**config.mk**
```make
export PLATFORM = ihp-sg13g2
export DESIGN_NAME = mem_port_arbiter
export DESIGN_NICKNAME = d
export VERILOG_FILES = /design/src/rtl/mem_port_arbiter.sv
export SDC_FILE = /design/constraint.sdc
export NUM_CORES = 1
export LEC_CHECK = 0
export ABC_AREA = 1
export BUFFER_PORTS_ARGS = -buffer_cell sg13g2_buf_4
export CAP_MARGIN = 20
export CORE_MARGIN = 17
export CORE_UTILIZATION = 54
export CTS_CLUSTER_SIZE = 5
export DETAILED_ROUTE_END_ITERATION = 8
export PLACE_DENSITY_LB_ADDON = 0.25
export SYNTH_ARGS = -nofsm -noshare
export SYNTH_HDL_FRONTEND = slang
export SYNTH_SLANG_ARGS = --single-unit
```
**constraint.sdc**
```tcl
create_clock -name clk -period 2.3 [get_ports clk]
set_input_delay 0.46 -clock clk [delete_from_list [all_inputs] [get_ports clk]]
set_output_delay 0.46 -clock clk [all_outputs]
set_load 0.02 [all_outputs]
```
**src/rtl/mem_port_arbiter.sv**
```systemverilog
// mem_port_arbiter: shares one single-ported memory between instruction fetch
// (IF) and load/store (MEM). Data requests win, except that a pending fetch is
// granted after MAX_D_STREAK consecutive data grants so that fetch cannot starve.
// Every access runs through IDLE -> BUSY_x -> DONE_x and takes at least three cycles.
// Optional build macro ARB_PERF_EN adds saturating stall-cycle counters.
module mem_port_arbiter #(
    parameter int AW           = 32,
    parameter int DW           = 32,
    parameter int MAX_D_STREAK = 4
) (
    input  logic            clk,
    input  logic            rst,
    input  logic            if_req,
    input  logic [AW-1:0]   if_addr,
    output logic            if_valid,
    output logic [DW-1:0]   if_rdata,
    output logic            if_stall,
    input  logic            d_req,
    input  logic            d_we,
    input  logic [AW-1:0]   d_addr,
    input  logic [DW-1:0]   d_wdata,
    input  logic [DW/8-1:0] d_be,
    output logic            d_valid,
    output logic [DW-1:0]   d_rdata,
    output logic            d_stall,
    output logic            m_req,
    output logic            m_we,
    output logic [AW-1:0]   m_addr,
    output logic [DW-1:0]   m_wdata,
    output logic [DW/8-1:0] m_be,
    input  logic            m_ready,
    input  logic [DW-1:0]   m_rdata
`ifdef ARB_PERF_EN
    ,
    output logic [31:0]     perf_if_stall_cnt,
    output logic [31:0]     perf_d_stall_cnt
`endif
);

    localparam int BW = DW / 8;

    typedef enum logic [2:0] {IDLE, BUSY_I, BUSY_D, DONE_I, DONE_D} state_t;

    state_t          state_q, state_d;
    logic            grant_d, grant_i;
    logic            mem_done;
    logic            m_req_q, m_req_d;
    logic            m_we_q, m_we_d;
    logic [AW-1:0]   m_addr_q, m_addr_d;
    logic [DW-1:0]   m_wdata_q, m_wdata_d;
    logic [BW-1:0]   m_be_q, m_be_d;
    logic [DW-1:0]   if_rdata_q, if_rdata_d;
    logic [DW-1:0]   d_rdata_q, d_rdata_d;
    logic [3:0]      streak_q, streak_d;

    // A handshake only counts while a request is actually on the bus.
    assign mem_done = m_ready & m_req_q;

    // Arbitration: data first unless the streak limit is reached with a fetch waiting.
    always_comb begin
        grant_d = 1'b0;
        grant_i = 1'b0;
        if (state_q == IDLE) begin
            if (d_req && (!if_req || (streak_q < 4'(MAX_D_STREAK)))) begin
                grant_d = 1'b1;
            end else if (if_req) begin
                grant_i = 1'b1;
            end
        end
    end

    // FSM state register.
    always_ff @(posedge clk) begin
        if (rst) begin
            state_q <= IDLE;
        end else begin
            state_q <= state_d;
        end
    end

    // FSM next-state logic.
    always_comb begin
        state_d = state_q;
        case (state_q)
            IDLE: begin
                if (grant_d) begin
                    state_d = BUSY_D;
                end else if (grant_i) begin
                    state_d = BUSY_I;
                end
            end
            BUSY_I:  if (mem_done) state_d = DONE_I;
            BUSY_D:  if (mem_done) state_d = DONE_D;
            DONE_I:  state_d = IDLE;
            DONE_D:  state_d = IDLE;
            default: state_d = IDLE;
        endcase
    end

    // FSM outputs: valid pulses come straight from the DONE states.
    always_comb begin
        if_valid = (state_q == DONE_I);
        d_valid  = (state_q == DONE_D);
        if_stall = if_req & ~if_valid;
        d_stall  = d_req & ~d_valid;
    end

    // Next values for the memory-side request, captured read data and streak count.
    always_comb begin
        m_req_d    = m_req_q;
        m_we_d     = m_we_q;
        m_addr_d   = m_addr_q;
        m_wdata_d  = m_wdata_q;
        m_be_d     = m_be_q;
        if_rdata_d = if_rdata_q;
        d_rdata_d  = d_rdata_q;
        streak_d   = streak_q;
        if (grant_d) begin
            m_req_d   = 1'b1;
            m_we_d    = d_we;
            m_addr_d  = d_addr;
            m_wdata_d = d_wdata;
            m_be_d    = d_be;
        end else if (grant_i) begin
            m_req_d  = 1'b1;
            m_we_d   = 1'b0;
            m_addr_d = if_addr;
            m_be_d   = '1;
        end
        if ((state_q == BUSY_I) && mem_done) begin
            if_rdata_d = m_rdata;
            m_req_d    = 1'b0;
        end
        if ((state_q == BUSY_D) && mem_done) begin
            d_rdata_d = m_rdata;
            m_req_d   = 1'b0;
        end
        if (grant_d && if_req) begin
            streak_d = streak_q + 4'd1;
        end else if (grant_i || ((state_q == IDLE) && !if_req)) begin
            streak_d = 4'd0;
        end
    end

    // Datapath registers; reset drops any in-flight access.
    always_ff @(posedge clk) begin
        if (rst) begin
            m_req_q    <= 1'b0;
            m_we_q     <= 1'b0;
            m_addr_q   <= '0;
            m_wdata_q  <= '0;
            m_be_q     <= '0;
            if_rdata_q <= '0;
            d_rdata_q  <= '0;
            streak_q   <= 4'd0;
        end else begin
            m_req_q    <= m_req_d;
            m_we_q     <= m_we_d;
            m_addr_q   <= m_addr_d;
            m_wdata_q  <= m_wdata_d;
            m_be_q     <= m_be_d;
            if_rdata_q <= if_rdata_d;
            d_rdata_q  <= d_rdata_d;
            streak_q   <= streak_d;
        end
    end

    assign m_req    = m_req_q;
    assign m_we     = m_we_q;
    assign m_addr   = m_addr_q;
    assign m_wdata  = m_wdata_q;
    assign m_be     = m_be_q;
    assign if_rdata = if_rdata_q;
    assign d_rdata  = d_rdata_q;

`ifdef ARB_PERF_EN
    logic [31:0] perf_if_q, perf_if_d;
    logic [31:0] perf_d_q, perf_d_d;

    // Saturating counts of stalled cycles per requester.
    always_comb begin
        perf_if_d = perf_if_q;
        perf_d_d  = perf_d_q;
        if (if_stall && (perf_if_q != 32'hFFFF_FFFF)) begin
            perf_if_d = perf_if_q + 32'd1;
        end
        if (d_stall && (perf_d_q != 32'hFFFF_FFFF)) begin
            perf_d_d = perf_d_q + 32'd1;
        end
    end

    // Stall counter registers.
    always_ff @(posedge clk) begin
        if (rst) begin
            perf_if_q <= 32'd0;
            perf_d_q  <= 32'd0;
        end else begin
            perf_if_q <= perf_if_d;
            perf_d_q  <= perf_d_d;
        end
    end

    assign perf_if_stall_cnt = perf_if_q;
    assign perf_d_stall_cnt  = perf_d_q;
`endif

endmodule
```
# Word-level counts from Yosys, hierarchy flattened
# Index checks and enable logic that the tools add are counted.
# classes
addsub	1
magnitude_cmp	1
n_eq_ne	7
n_mux	20
n_bitwise	5
reduce_logical	13
# op_table
operator	count
$mux W32	2
$mux W4	4
$mux W3	4
$mux W1	9
$pmux W3 S3	1
$eq A3 B2 Y1 const B	2
$logic_and A1 B1 Y1	5
$add A4 B1 Y4 const B	1
$lt A4 B3 Y1 const B	1
$ne A2 B2 Y1 const B	2
$reduce_bool A2 Y1	2
$and A1 B1 Y1	3
$eq A3 B1 Y1 const B	1
$eq A3 B3 Y1 const B	1
$logic_not A3 Y1	1
$ne A3 B3 Y1 const B	1
$reduce_and A3 Y1	1
$reduce_or A3 Y1	1
$logic_or A1 B1 Y1	2
$not A1 Y1	2
$logic_not A1 Y1	1
# word_totals
ff_bits	141
in_bits	138
out_inout_bits	138
elab_cells	56

# Longest topological paths before layout
# Gate-level depths: netlist of the first run.
# logic_depth
depth_word	8
depth_mapped	8
ltp_nobuf	8

# Least setup slack after synthesis of the first run
# OpenSTA, ideal clock, no wires.
# synth_timing
path_kind	register to output
start	reg state_q[0]
end	out if_stall
arrival_time_ns	0.715
required_time_ns	1.840
slack_ns	1.125
stages_incl_launch_ff	4
n_path_buf	0
cell_sequence	dfrbpq_1 inv_1 nor3_1 nor2_1
# synth_via
elab_chain_len	3
# synth_lines
element	line_no	text
start: declaration	44	state_t state_q, state_d;
start signal: assignment	77	state_q <= state_d;
$eq A3 B2 Y1	102	if_valid = (state_q == DONE_I);
via if_valid	15	output logic if_valid,
$not A1 Y1	104	if_stall = if_req & ~if_valid;
$and A1 B1 Y1	104	
end: declaration	17	output logic if_stall,
# The timed path passes the listed nets, and every way through them passes these cells.

# Worst setup path after layout of the first run
# layout_timing
start	reg state_q[2]
end	out d_stall
# layout_via
elab_chain_len	3
# layout_lines
element	line_no	text
$eq A3 B3 Y1	103	d_valid = (state_q == DONE_D);
$not A1 Y1	105	d_stall = d_req & ~d_valid;
$and A1 B1 Y1	105	
end: declaration	25	output logic d_stall,
# Every way passes these cells.

==> results of run 1 <==
## report_power, final
part / internal, mW / switching, mW
Combinational: 0.841 / 1.04
Sequential: 4.01 / 0.211
Clock: 2.07 / 0.879
Total: 6.92 / 2.13
## flip-flops by register name, summed over array words and instances, names as in the netlist, 3 cells and up
signal	flops
d_rdata	32
m_addr	32
streak_q	3
state_q	3
if_rdata	32
m_wdata	32
m_be	4
## kinds of logic (layout without fill, tap and decap cells)
logic type / Yosys count / after routing / share of synthesized area
other: 1 / 140 / 0.000625
buffers and inverters: 161 / 519 / 0.115
AO/OA/AOI/OAI: 304 / 304 / 0.239
AND/OR/NAND/NOR: 70 / 70 / 0.0537
XOR/XNOR: 1 / 1 / 0.00125
flip-flops: 140 / 140 / 0.590
## worst min-delay path, delay by kind of cell
kind / cells / cell delay (ps)
buffers and inverters: 2 / 90
AO/OA/AOI/OAI: 1 / 50
## worst paths after layout
kind | to | slack (ps) | depth (start not counted)
max | d_stall | 810 | 4
min | m_wdata[9]$_SDFFE_PP0P_ | 250 | 3
min reg2reg | m_be[2]$_SDFFE_PP0P_ | 290 | 2
max reg2reg | m_wdata[4]$_SDFFE_PP0P_ | 890 | 8
## layout by cell type (no fill, tap or decap)
cell type  Yosys  routed
buf_4         10     275
o21ai_1      164     164
dfrbpq_1     140     140
tiehi          1     140
a21oi_1      136     136
inv_1        107     119
buf_1          8      71
buf_8         16      33
nand2b_1      32      32
buf_16         0      16
nand2_1       11      11
nor2_1         7       7
nand3_1        6       6
nor2_2         4       4
nand2_2        4       4
inv_2          3       3
nor2b_1        3       3
nor3_1         2       2
a21oi_2        2       2
a22oi_1        2       2
inv_4          1       1
nor3_2         1       1
xor2_1         1       1
buf_2         16       1
## routing by layer
metal	GRT usage	part of all wire
Metal2	0.320	0.54
Metal3	0.180	0.42
Metal4	0.00178	0.036
Metal5	0	0
## final cells by class
| type | count | share of cell area |
|---|---|---|
| tie | 140 | 0.0565 |
| timing repair buffer | 347 | 0.251 |
| multi-input combinational | 375 | 0.190 |
| clock inverter | 12 | 0.00363 |
| clock buffer | 49 | 0.0836 |
| sequential | 140 | 0.381 |
| inverter | 111 | 0.0342 |
## through the flow
| step | util | area, sq um |
|---|---|---|
| after floorplan | - | 12600 |
| after global placement | 0.783 | 16400 |
| after detailed placement | 0.783 | 16400 |
| after CTS | 0.858 | 18000 |
| after global routing | 0.858 | 18000 |
| final | 0.858 | 18000 |
==> impl_metrics.tcl, run 1 <==
set metrics [dict create \
    yosysWarnings 1 \
    yosysTopAreaCell "dfrbpq_1" \
    grtUsageTotal 0.121 \
    cpPeakStageDelay_ps 220 \
    setup_viol_count_final 0 \
    p_total_mw 9.06 \
    worst_pin_slew_ps 232 \
    p_per_area_nw_per_um2 504 \
    path_delay_family "simple AND/OR/NAND/NOR gates" \
    n_fill_cell 697 \
    grt_pass1_wl_microns 45100 \
    wl_metal3_microns 12600 \
    r2r-start "state_q[2]$_SDFFE_PP0P_" \
    area_delta_synth_final_pct 54.8 \
    synthTopCellsByCount "o21ai_1 (164), dfrbpq_1 (140), a21oi_1 (136)" \
    grt_pass1_vias 6365 \
    finalWorstSetupSlack_ps 810 \
    min_period_ps 1490 \
    path_cells "inv_1 > nor3_1 > nor2_1 > buf_4" \
    dr.pass1.iters 4 \
    pre_cts_slack_ps 694 \
    start_util 0.554 \
    place_congestion 0.596 \
    syn-cell-area_sq_um 11600 \
    die_h_microns 181 \
    synthTopCellsByArea "dfrbpq_1 (59%), o21ai_1 (13%), a21oi_1 (11%)" \
    clk_latency_ps 370 \
    hold_viol_final 0 \
    period_share 0.648 \
    whs_ps 254 \
    wl_metal4_microns 1080 \
    grt_max_degree 17 \
    rsz0062_at_grt "no" \
    postCtsHoldBufs 0 \
    drv_slew 0 \
    core_sq_um 21000 \
    fin_setup_tns_ps 0 \
    synth_cells 677 \
    numPortBuffers 275 \
    totalWireLength_microns 29800 \
    n_antenna_cell 0 \
    clk_path_buf_depth 3 \
    clk_pin_slew_ps 30 \
    drv_cap 0 \
    route.detailed.drc 0 \
    cts-buffers-inserted 49 \
    drive_gt1_frac 0.290 \
    cts_setup_buffers 0 \
    drv_fanout 1 \
    p_leak_nw 372 \
    dieWidth_microns 181 \
    antenna_found_initial 0 \
    fp-row-count 38 \
    tap_cells 0 \
    max_slew_margin 0.907 \
    wl_metal2_microns 16100 \
    violations "max-fanout violations" \
    cts_tree "built" \
    ys_seq_area_frac 0.590 \
    gr-total-overflow 0 \
    outcome "finished, violations left" \
    placed_cells 1113 \
    hpwl_microns 22900 \
    cts.sinks 140 \
    end_kind "output pin" \
    drtIter0Drc 312 \
    startpoint "state_q[2]$_SDFFE_PP0P_" \
    ir_worst_vdd_mv 7.51 \
    path_buf_inv 2 \
    cts_root_buffer "buf_8" \
    synthMostInstantiatedCell "o21ai_1" \
    synth_cell_type_count 23 \
    post_drt_wl_per_cell_microns 25.4 \
    vias 6170 \
    multi_input_area_sq_um 3410 \
    synth-main-ff-cell "dfrbpq_1" \
    cts_resized 0 \
    critical_path_class "flip-flop to output pin" \
    startpoint_type "flip-flop" \
    clock.fmax_ghz 0.671 \
    worstPathRequired_ps 1840 \
    min_from "d_wdata[9]" \
    final_antenna_net_count 0 \
    ys_ff_latch 140 \
    ios 276 \
    dieArea_sq_um 32600 \
    stdcell_count 1174 \
    cp.arrival_ps 1030 \
    worstPathMaxFanout 4 \
    min_path_type "primary input to flip-flop" \
    skew_ps 18.9 \
    finalNetCount 1302 \
    cts_htree_levels 5 \
    crit_slowest_cell "dfrbpq_1" \
    avgViaCountPerCell 5.26 \
    ff_latch_area_sq_um 6860 \
    netlist.area_leader.share 0.590 \
    synth_area_per_cell_sq_um 17.2 \
]
Power figures use the tool's default switching activity.
==> inputs of run 2 (changes only) <==
- ABC_AREA: 1 -> 0
- CORE_UTILIZATION: 54 -> 45
- clock period: 2.3 -> 1.2 ns (I/O delays scaled with it)
==> run 2 against run 1 <==
The flow finishes with violations (max-fanout violations, negative setup slack). Power increased by 53%. Final area increased by 4.0%. Clock power increased by 91%. Register-to-register slack got worse by 880 ps. Routed wire length decreased by 3.4%. Critical path depth increased by 2. Global-route usage decreased by 2.2 points. Highest routed layer unchanged.
==> impl_metrics.tcl, run 2 <==
set metrics [dict create \
    outcome "finished, violations left" \
    violations "max-fanout violations, negative setup slack" \
    n_fill_cell 1141 \
    p_leak_nw 595 \
    drv_slew 0 \
    synth_comb_area_leader "simple AND/OR/NAND/NOR gates" \
    cts_htree_levels 5 \
    critical_path_class "flip-flop to output pin" \
    ir_worst_vdd_mv 14.8 \
    gr-usage-metal3 0.158 \
    min_period_ps 1220 \
    startpoint_type "flip-flop" \
    cts_root_buffer "buf_8" \
    route.detailed.drc 0 \
    finalNetCount 1326 \
    dieArea_sq_um 38100 \
    synth_area_per_cell_sq_um 17.4 \
    numPortBuffers 275 \
    combPwrFrac 0.104 \
    synth-main-ff-cell "dfrbpq_1" \
    power_switching_mw 2.45 \
    min_path_type "primary input to flip-flop" \
    avgViaCountPerCell 4.97 \
    vias 5956 \
    setup_viol_count_final 2 \
    skew_ps 6.26 \
    worstPathRequired_ps 960 \
    power.internal_mw 11.4 \
    p_per_area_nw_per_um2 740 \
    synth_cells 672 \
    drtIter0Drc 309 \
    tap_cells 0 \
    grt_pass1_wl_microns 43700 \
    grtUsagemetal4 0 \
    clk_latency_ps 370 \
    pre_cts_slack_ps -51.7 \
    stdcell_count 1198 \
    final_cell_mix "buf_4 (278), nand2_1 (195), tiehi (140)" \
    n_antenna_cell 0 \
    synth_mux_area_frac 0 \
    path_buf_inv 4 \
    cts-buffers-inserted 49 \
    finalWorstSetupSlack_ps -15.3 \
    ys_seq_area_frac 0.586 \
    ios 276 \
    final_common_cell "buf_4" \
    area_delta_synth_final_pct 59.8 \
    path_cells "buf_8 > inv_8 > nor3_2 > buf_2 > nor2_2 > buf_8" \
    netlist.area_leader.share 0.586 \
    core_sq_um 25500 \
    antenna_found_initial 0 \
    synth_compound_area_frac 0.157 \
    max_slew_margin 0.919 \
    fin_area_sq_um 18700 \
    postCtsHoldBufs 0 \
    clk_path_buf_depth 3 \
    cp.arrival_ps 980 \
    worstPathMaxFanout 4 \
    seqPwrFrac 0.489 \
    path_delay_family "buffers and inverters" \
    place_congestion 0.585 \
    clkPwrFrac 0.408 \
    start_util 0.458 \
    synth-simple-area-share 0.158 \
    end_kind "output pin" \
    top_usage_layer "Metal2" \
    syn-cell-area_sq_um 11700 \
    post_drt_wl_per_cell_microns 24.0 \
    die_h_microns 195 \
    grt_pass1_vias 6322 \
    clk_pin_slew_ps 20 \
    fp-row-count 42 \
    drv_cap 0 \
    placed_cells 1122 \
    yosysTopAreaCell "dfrbpq_1" \
    p_total_mw 13.8 \
    grt_max_degree 17 \
    hold_viol_final 0 \
    ff_latch_area_sq_um 6860 \
    rrSetupSlack_ps 10 \
    swShare 0.177 \
    synthTopCellsByArea "dfrbpq_1 (59%), nand2_1 (12%), a21oi_1 (7.8%)" \
    yosysWarnings 1 \
    synthMostInstantiatedCell "nand2_1" \
    synth_xor_xnor_area_share 0 \
    whs_ps 42.4 \
    cpMostUsedCell "buf_8" \
    crit_slowest_cell "dfrbpq_2" \
    grtUsageTotal 0.0994 \
    dieWidth_microns 195 \
    drive_gt1_frac 0.318 \
    multi_input_area_sq_um 3710 \
    cpPeakStageDelay_ps 200 \
    final_antenna_net_count 0 \
    synthTopCellsByCount "nand2_1 (195), dfrbpq_1 (140), a21oi_1 (100)" \
    period_share 1.01 \
    synth_cell_type_count 29 \
    gr-total-overflow 0 \
    dr.pass1.iters 4 \
    drv_fanout 1 \
    clock.fmax_ghz 0.823 \
    worst_pin_slew_ps 202 \
    place_area_sq_um 16700 \
    cts.sinks 140 \
    rsz0062_at_grt "yes" \
    hpwl_microns 23000 \
    totalWireLength_microns 28800 \
    ys_ff_latch 140 \
    cts_tree "built" \
    use_metal2 0.251 \
]
## run 2: cell types whose count changed in the layout (fill, tap and decap cells not counted), sizes merged, moves of 4 or more
cell | before | now
a21o | 0 | 32
a221oi | 0 | 32
nand2b | 32 | 3
inv | 123 | 81
nand3 | 6 | 2
a21oi | 138 | 101
buf | 396 | 428
nor2 | 11 | 20
nand2 | 15 | 196
o21ai | 164 | 3
nor3 | 3 | 9
## run 2: metal layers
layer,share of wire,routed length [microns]
Metal2,0.55,15800
Metal3,0.44,12600
Metal4,0.016,459
Metal5,0,0
## run 2: worst register-to-register path, stage by stage, from the launching register on
cell and delay (ps):
dfrbpq_2 200, buf_1 70, or3_1 160, or3_2 240, buf_8 110, buf_1 80, a221oi_1 110, a21o_1 110
## run 2: metrics by stage
step	util	TNS [ps]
6_report	0.732	-24.7
5_1_grt	0.732	-488
4_1_cts	0.719	-49.3
3_5_place_dp	0.654	-316
3_3_place_gp	0.653	0
2_1_floorplan	-	0
## run 2: what timing repair did
item / 4_1_cts / 5_1_grt
hold endpoints to repair: 0 / 0
setup endpoints to repair: 13 / 85
pin swaps: 3 / 8
setup buffers: 3 / 13
gates resized for setup: 18 / 37
## run 2: power by group through the flow
stage          sequential (mW)  clock, mW  combinational, mW
5_1_grt                   6.78       5.93               1.55
2_1_floorplan             6.92          0              0.519
3_3_place_gp              6.80          0               1.30
4_1_cts                   6.77       5.71               1.34
6_report                  6.76       5.64               1.44
3_5_place_dp              6.81          0               1.32
## run 2: path summary, 6_finish.rpt
check                                         startpoint                       end  depth (start not counted)
worst max-delay path             state_q[2]$_SDFFE_PP0P_                   d_stall                          6
worst min-delay path                                 rst   state_q[1]$_SDFFE_PP0P_                          2
worst max register to register   state_q[0]$_SDFFE_PP0P_   m_addr[12]$_SDFFE_PP0P_                          7
worst min register to register  m_wdata[15]$_SDFFE_PP0P_  m_wdata[15]$_SDFFE_PP0P_                          2
## run 2: kinds of logic after synthesis
group	count (synthesis)
buffers and inverters	122
and+or+nand+nor	239
AOI/OAI and AO/OA	170
other	1
DFF	140
## run 2: final cells by class
cell class / count / share of cell area
flip-flops and latches: 140 / 0.367
repair buffers: 379 / 0.275
multi-input cells: 409 / 0.199
clock buffers: 49 / 0.0804
tie cells: 140 / 0.0543
inverters: 69 / 0.0211
clock inverters: 12 / 0.00349
==> inputs of run 3 (changes only) <==
==> constraint.sdc (replaced) <==
create_clock -name clk -period 1.2 [get_ports clk]
set_input_delay 0.12 -clock clk [delete_from_list [all_inputs] [get_ports clk]]
set_output_delay 0.12 -clock clk [all_outputs]
set_load 0.02 [all_outputs]
==> run 3 against run 2 <==
The run ends with max-fanout violations unresolved. Sequential share of layout area shrank 2.1 points. Utilization rose by 4.3 points. Count of clock-buffer cells in the layout unchanged. Sequential power about the same. Die area is the same. Global-route usage rose by 1.8 points. Power is 1.2% higher. Worst hold slack lost 25 ps. Register-to-register slack is essentially flat. Routed wire length up 17%. Clock skew decreased by 0.65 ps.
==> impl_metrics.tcl, run 3 (synthesis gave the netlist of run 2 again) <==
set metrics [dict create \
    gr-total-overflow 0 \
    min_path_type "primary input to flip-flop" \
    min_from "d_addr[29]" \
    fp-row-count 42 \
    clk_path_buf_depth 3 \
    grtUsageTotal 0.117 \
    place_congestion 0.578 \
    p_leak_nw 558 \
    drv_cap 0 \
    drive_gt1_frac 0.299 \
    fin_setup_tns_ps 0 \
    cts.sinks 140 \
    tap_cells 0 \
    area_delta_synth_final_pct 69.3 \
    vias 6566 \
    path_buf_inv 2 \
    violations "max-fanout violations" \
    path_delay_family "simple AND/OR/NAND/NOR gates" \
    ir_worst_vdd_mv 9.47 \
    cpMostUsedCell "buf_1" \
    r2r_cells 6 \
    placed_cells 1108 \
    final_antenna_net_count 0 \
    setup_viol_count_final 0 \
    numPortBuffers 275 \
    clk_pin_slew_ps 30 \
    clock.fmax_ghz 0.846 \
    avgViaCountPerCell 5.17 \
    fin_area_sq_um 19800 \
    cts_htree_levels 5 \
    cts-buffers-inserted 49 \
    drv_slew 0 \
    n_antenna_cell 0 \
    grt_max_degree 17 \
    end_kind "flip-flop" \
    reg2reg_to "m_addr[21]$_SDFFE_PP0P_" \
    stdcell_count 1269 \
    ios 276 \
    outcome "finished, violations left" \
    core_sq_um 25500 \
    totalWireLength_microns 33600 \
    min_period_ps 1180 \
    utilization 0.776 \
    pre_cts_slack_ps 19.0 \
    cts_tree "built" \
    drv_fanout 1 \
    finalWorstSetupSlack_ps 18.5 \
    worstPathRequired_ps 1440 \
    p_per_area_nw_per_um2 707 \
    r2r-start "state_q[0]$_SDFFE_PP0P_" \
    crit_slowest_cell "or3_2" \
    final_common_cell "buf_4" \
    rsz0062_at_grt "yes" \
    p_total_mw 14.0 \
    skew_ps 5.61 \
    post_drt_wl_per_cell_microns 26.5 \
    finalNetCount 1397 \
    antenna_found_initial 0 \
    place_area_sq_um 16600 \
    die_h_microns 195 \
    route.detailed.drc 0 \
    hold_viol_final 0 \
    rrSetupSlack_ps 20 \
    holdPathStages 4 \
    whs_ps 16.9 \
    period_share 0.985 \
    hpwl_microns 23800 \
    max_slew_margin 0.921 \
    grt_pass1_wl_microns 51200 \
    grt_pass1_vias 6980 \
    cpPeakStageDelay_ps 260 \
    path_cells "or3_1 > or3_2 > buf_1 > buf_1 > a221oi_1 > a21o_1" \
    dieArea_sq_um 38100 \
    startpoint_type "flip-flop" \
    startpoint "state_q[0]$_SDFFE_PP0P_" \
    worstPathMaxFanout 7 \
    worst_pin_slew_ps 197 \
    cts_root_buffer "buf_8" \
    critical_path_class "flip-flop to flip-flop" \
    start_util 0.458 \
    drtIter0Drc 456 \
    dieWidth_microns 195 \
    clk_latency_ps 360 \
    hold_path_end "m_addr[29]$_SDFFE_PP0P_" \
    dr.pass1.iters 5 \
    cp.arrival_ps 1430 \
    final_cell_mix "buf_4 (285), nand2_1 (195), tiehi (140)" \
]
run 3: cell types whose count changed in the layout (fill, tap and decap cells not counted), moves of 7 or more:
cell / delta
buf_1: -22
dlygate4sd3_1: +93
buf_2: +10
buf_4: +7
buf_8: -16
run 3: worst register-to-register path, stage delays in order, from the launching register on:
cell,delay (ps)
dfrbpq_2,210
or3_1,180
or3_2,260
buf_1,110
buf_1,70
a221oi_1,120
a21o_1,120
run 3: cell type report:
type | instances | area (sq um)
fill | 1013 | 5720
multi-input combinational | 409 | 3700
inverter | 69 | 381
clock buffer | 49 | 1500
timing repair buffer | 450 | 6270
clock inverter | 12 | 65.3
tie | 140 | 1020
sequential | 140 | 6860
run 3: how the worst max path moves through the flow:
| stage | slack [ps] | end | cells past startpoint |
|---|---|---|---|
| 2_1_floorplan | 110 | m_addr[10]$_SDFFE_PP0P_ | 8 |
| 3_3_place_gp | 60 | m_addr[18]$_SDFFE_PP0P_ | 6 |
| 3_5_place_dp | 20 | m_addr[8]$_SDFFE_PP0P_ | 5 |
| 4_1_cts | 10 | d_stall | 5 |
| 5_1_grt | -20 | m_addr[21]$_SDFFE_PP0P_ | 6 |
| 6_report | 20 | m_addr[21]$_SDFFE_PP0P_ | 6 |
run 3: per-layer routing:
| metal | wire (microns) | share of wire | up-vias | GRT usage |
|---|---|---|---|---|
| Metal1 | - | - | 3373 | - |
| Metal3 | 13300 | 0.40 | 234 | 0.166 |
| Metal5 | 3 | 0.000089 | - | 0 |
| Metal2 | 18300 | 0.54 | 2957 | 0.310 |
| Metal4 | 1970 | 0.059 | 2 | 0.0106 |
run 3: timing repair:
item / 4_1_cts / 5_1_grt
gates resized for setup: 1 / 19
setup buffers: 0 / 7
pin swaps: 1 / 7
hold endpoints to repair: 113 / 3
hold buffers: 90 / 3
setup endpoints to repair: 2 / 106
run 3: power breakdown:
group	total, mW	internal, mW	switching [mW]
clock network	5.67	3.98	1.69
logic	1.57	0.828	0.741
registers	6.77	6.66	0.106
total	14.0	11.5	2.54
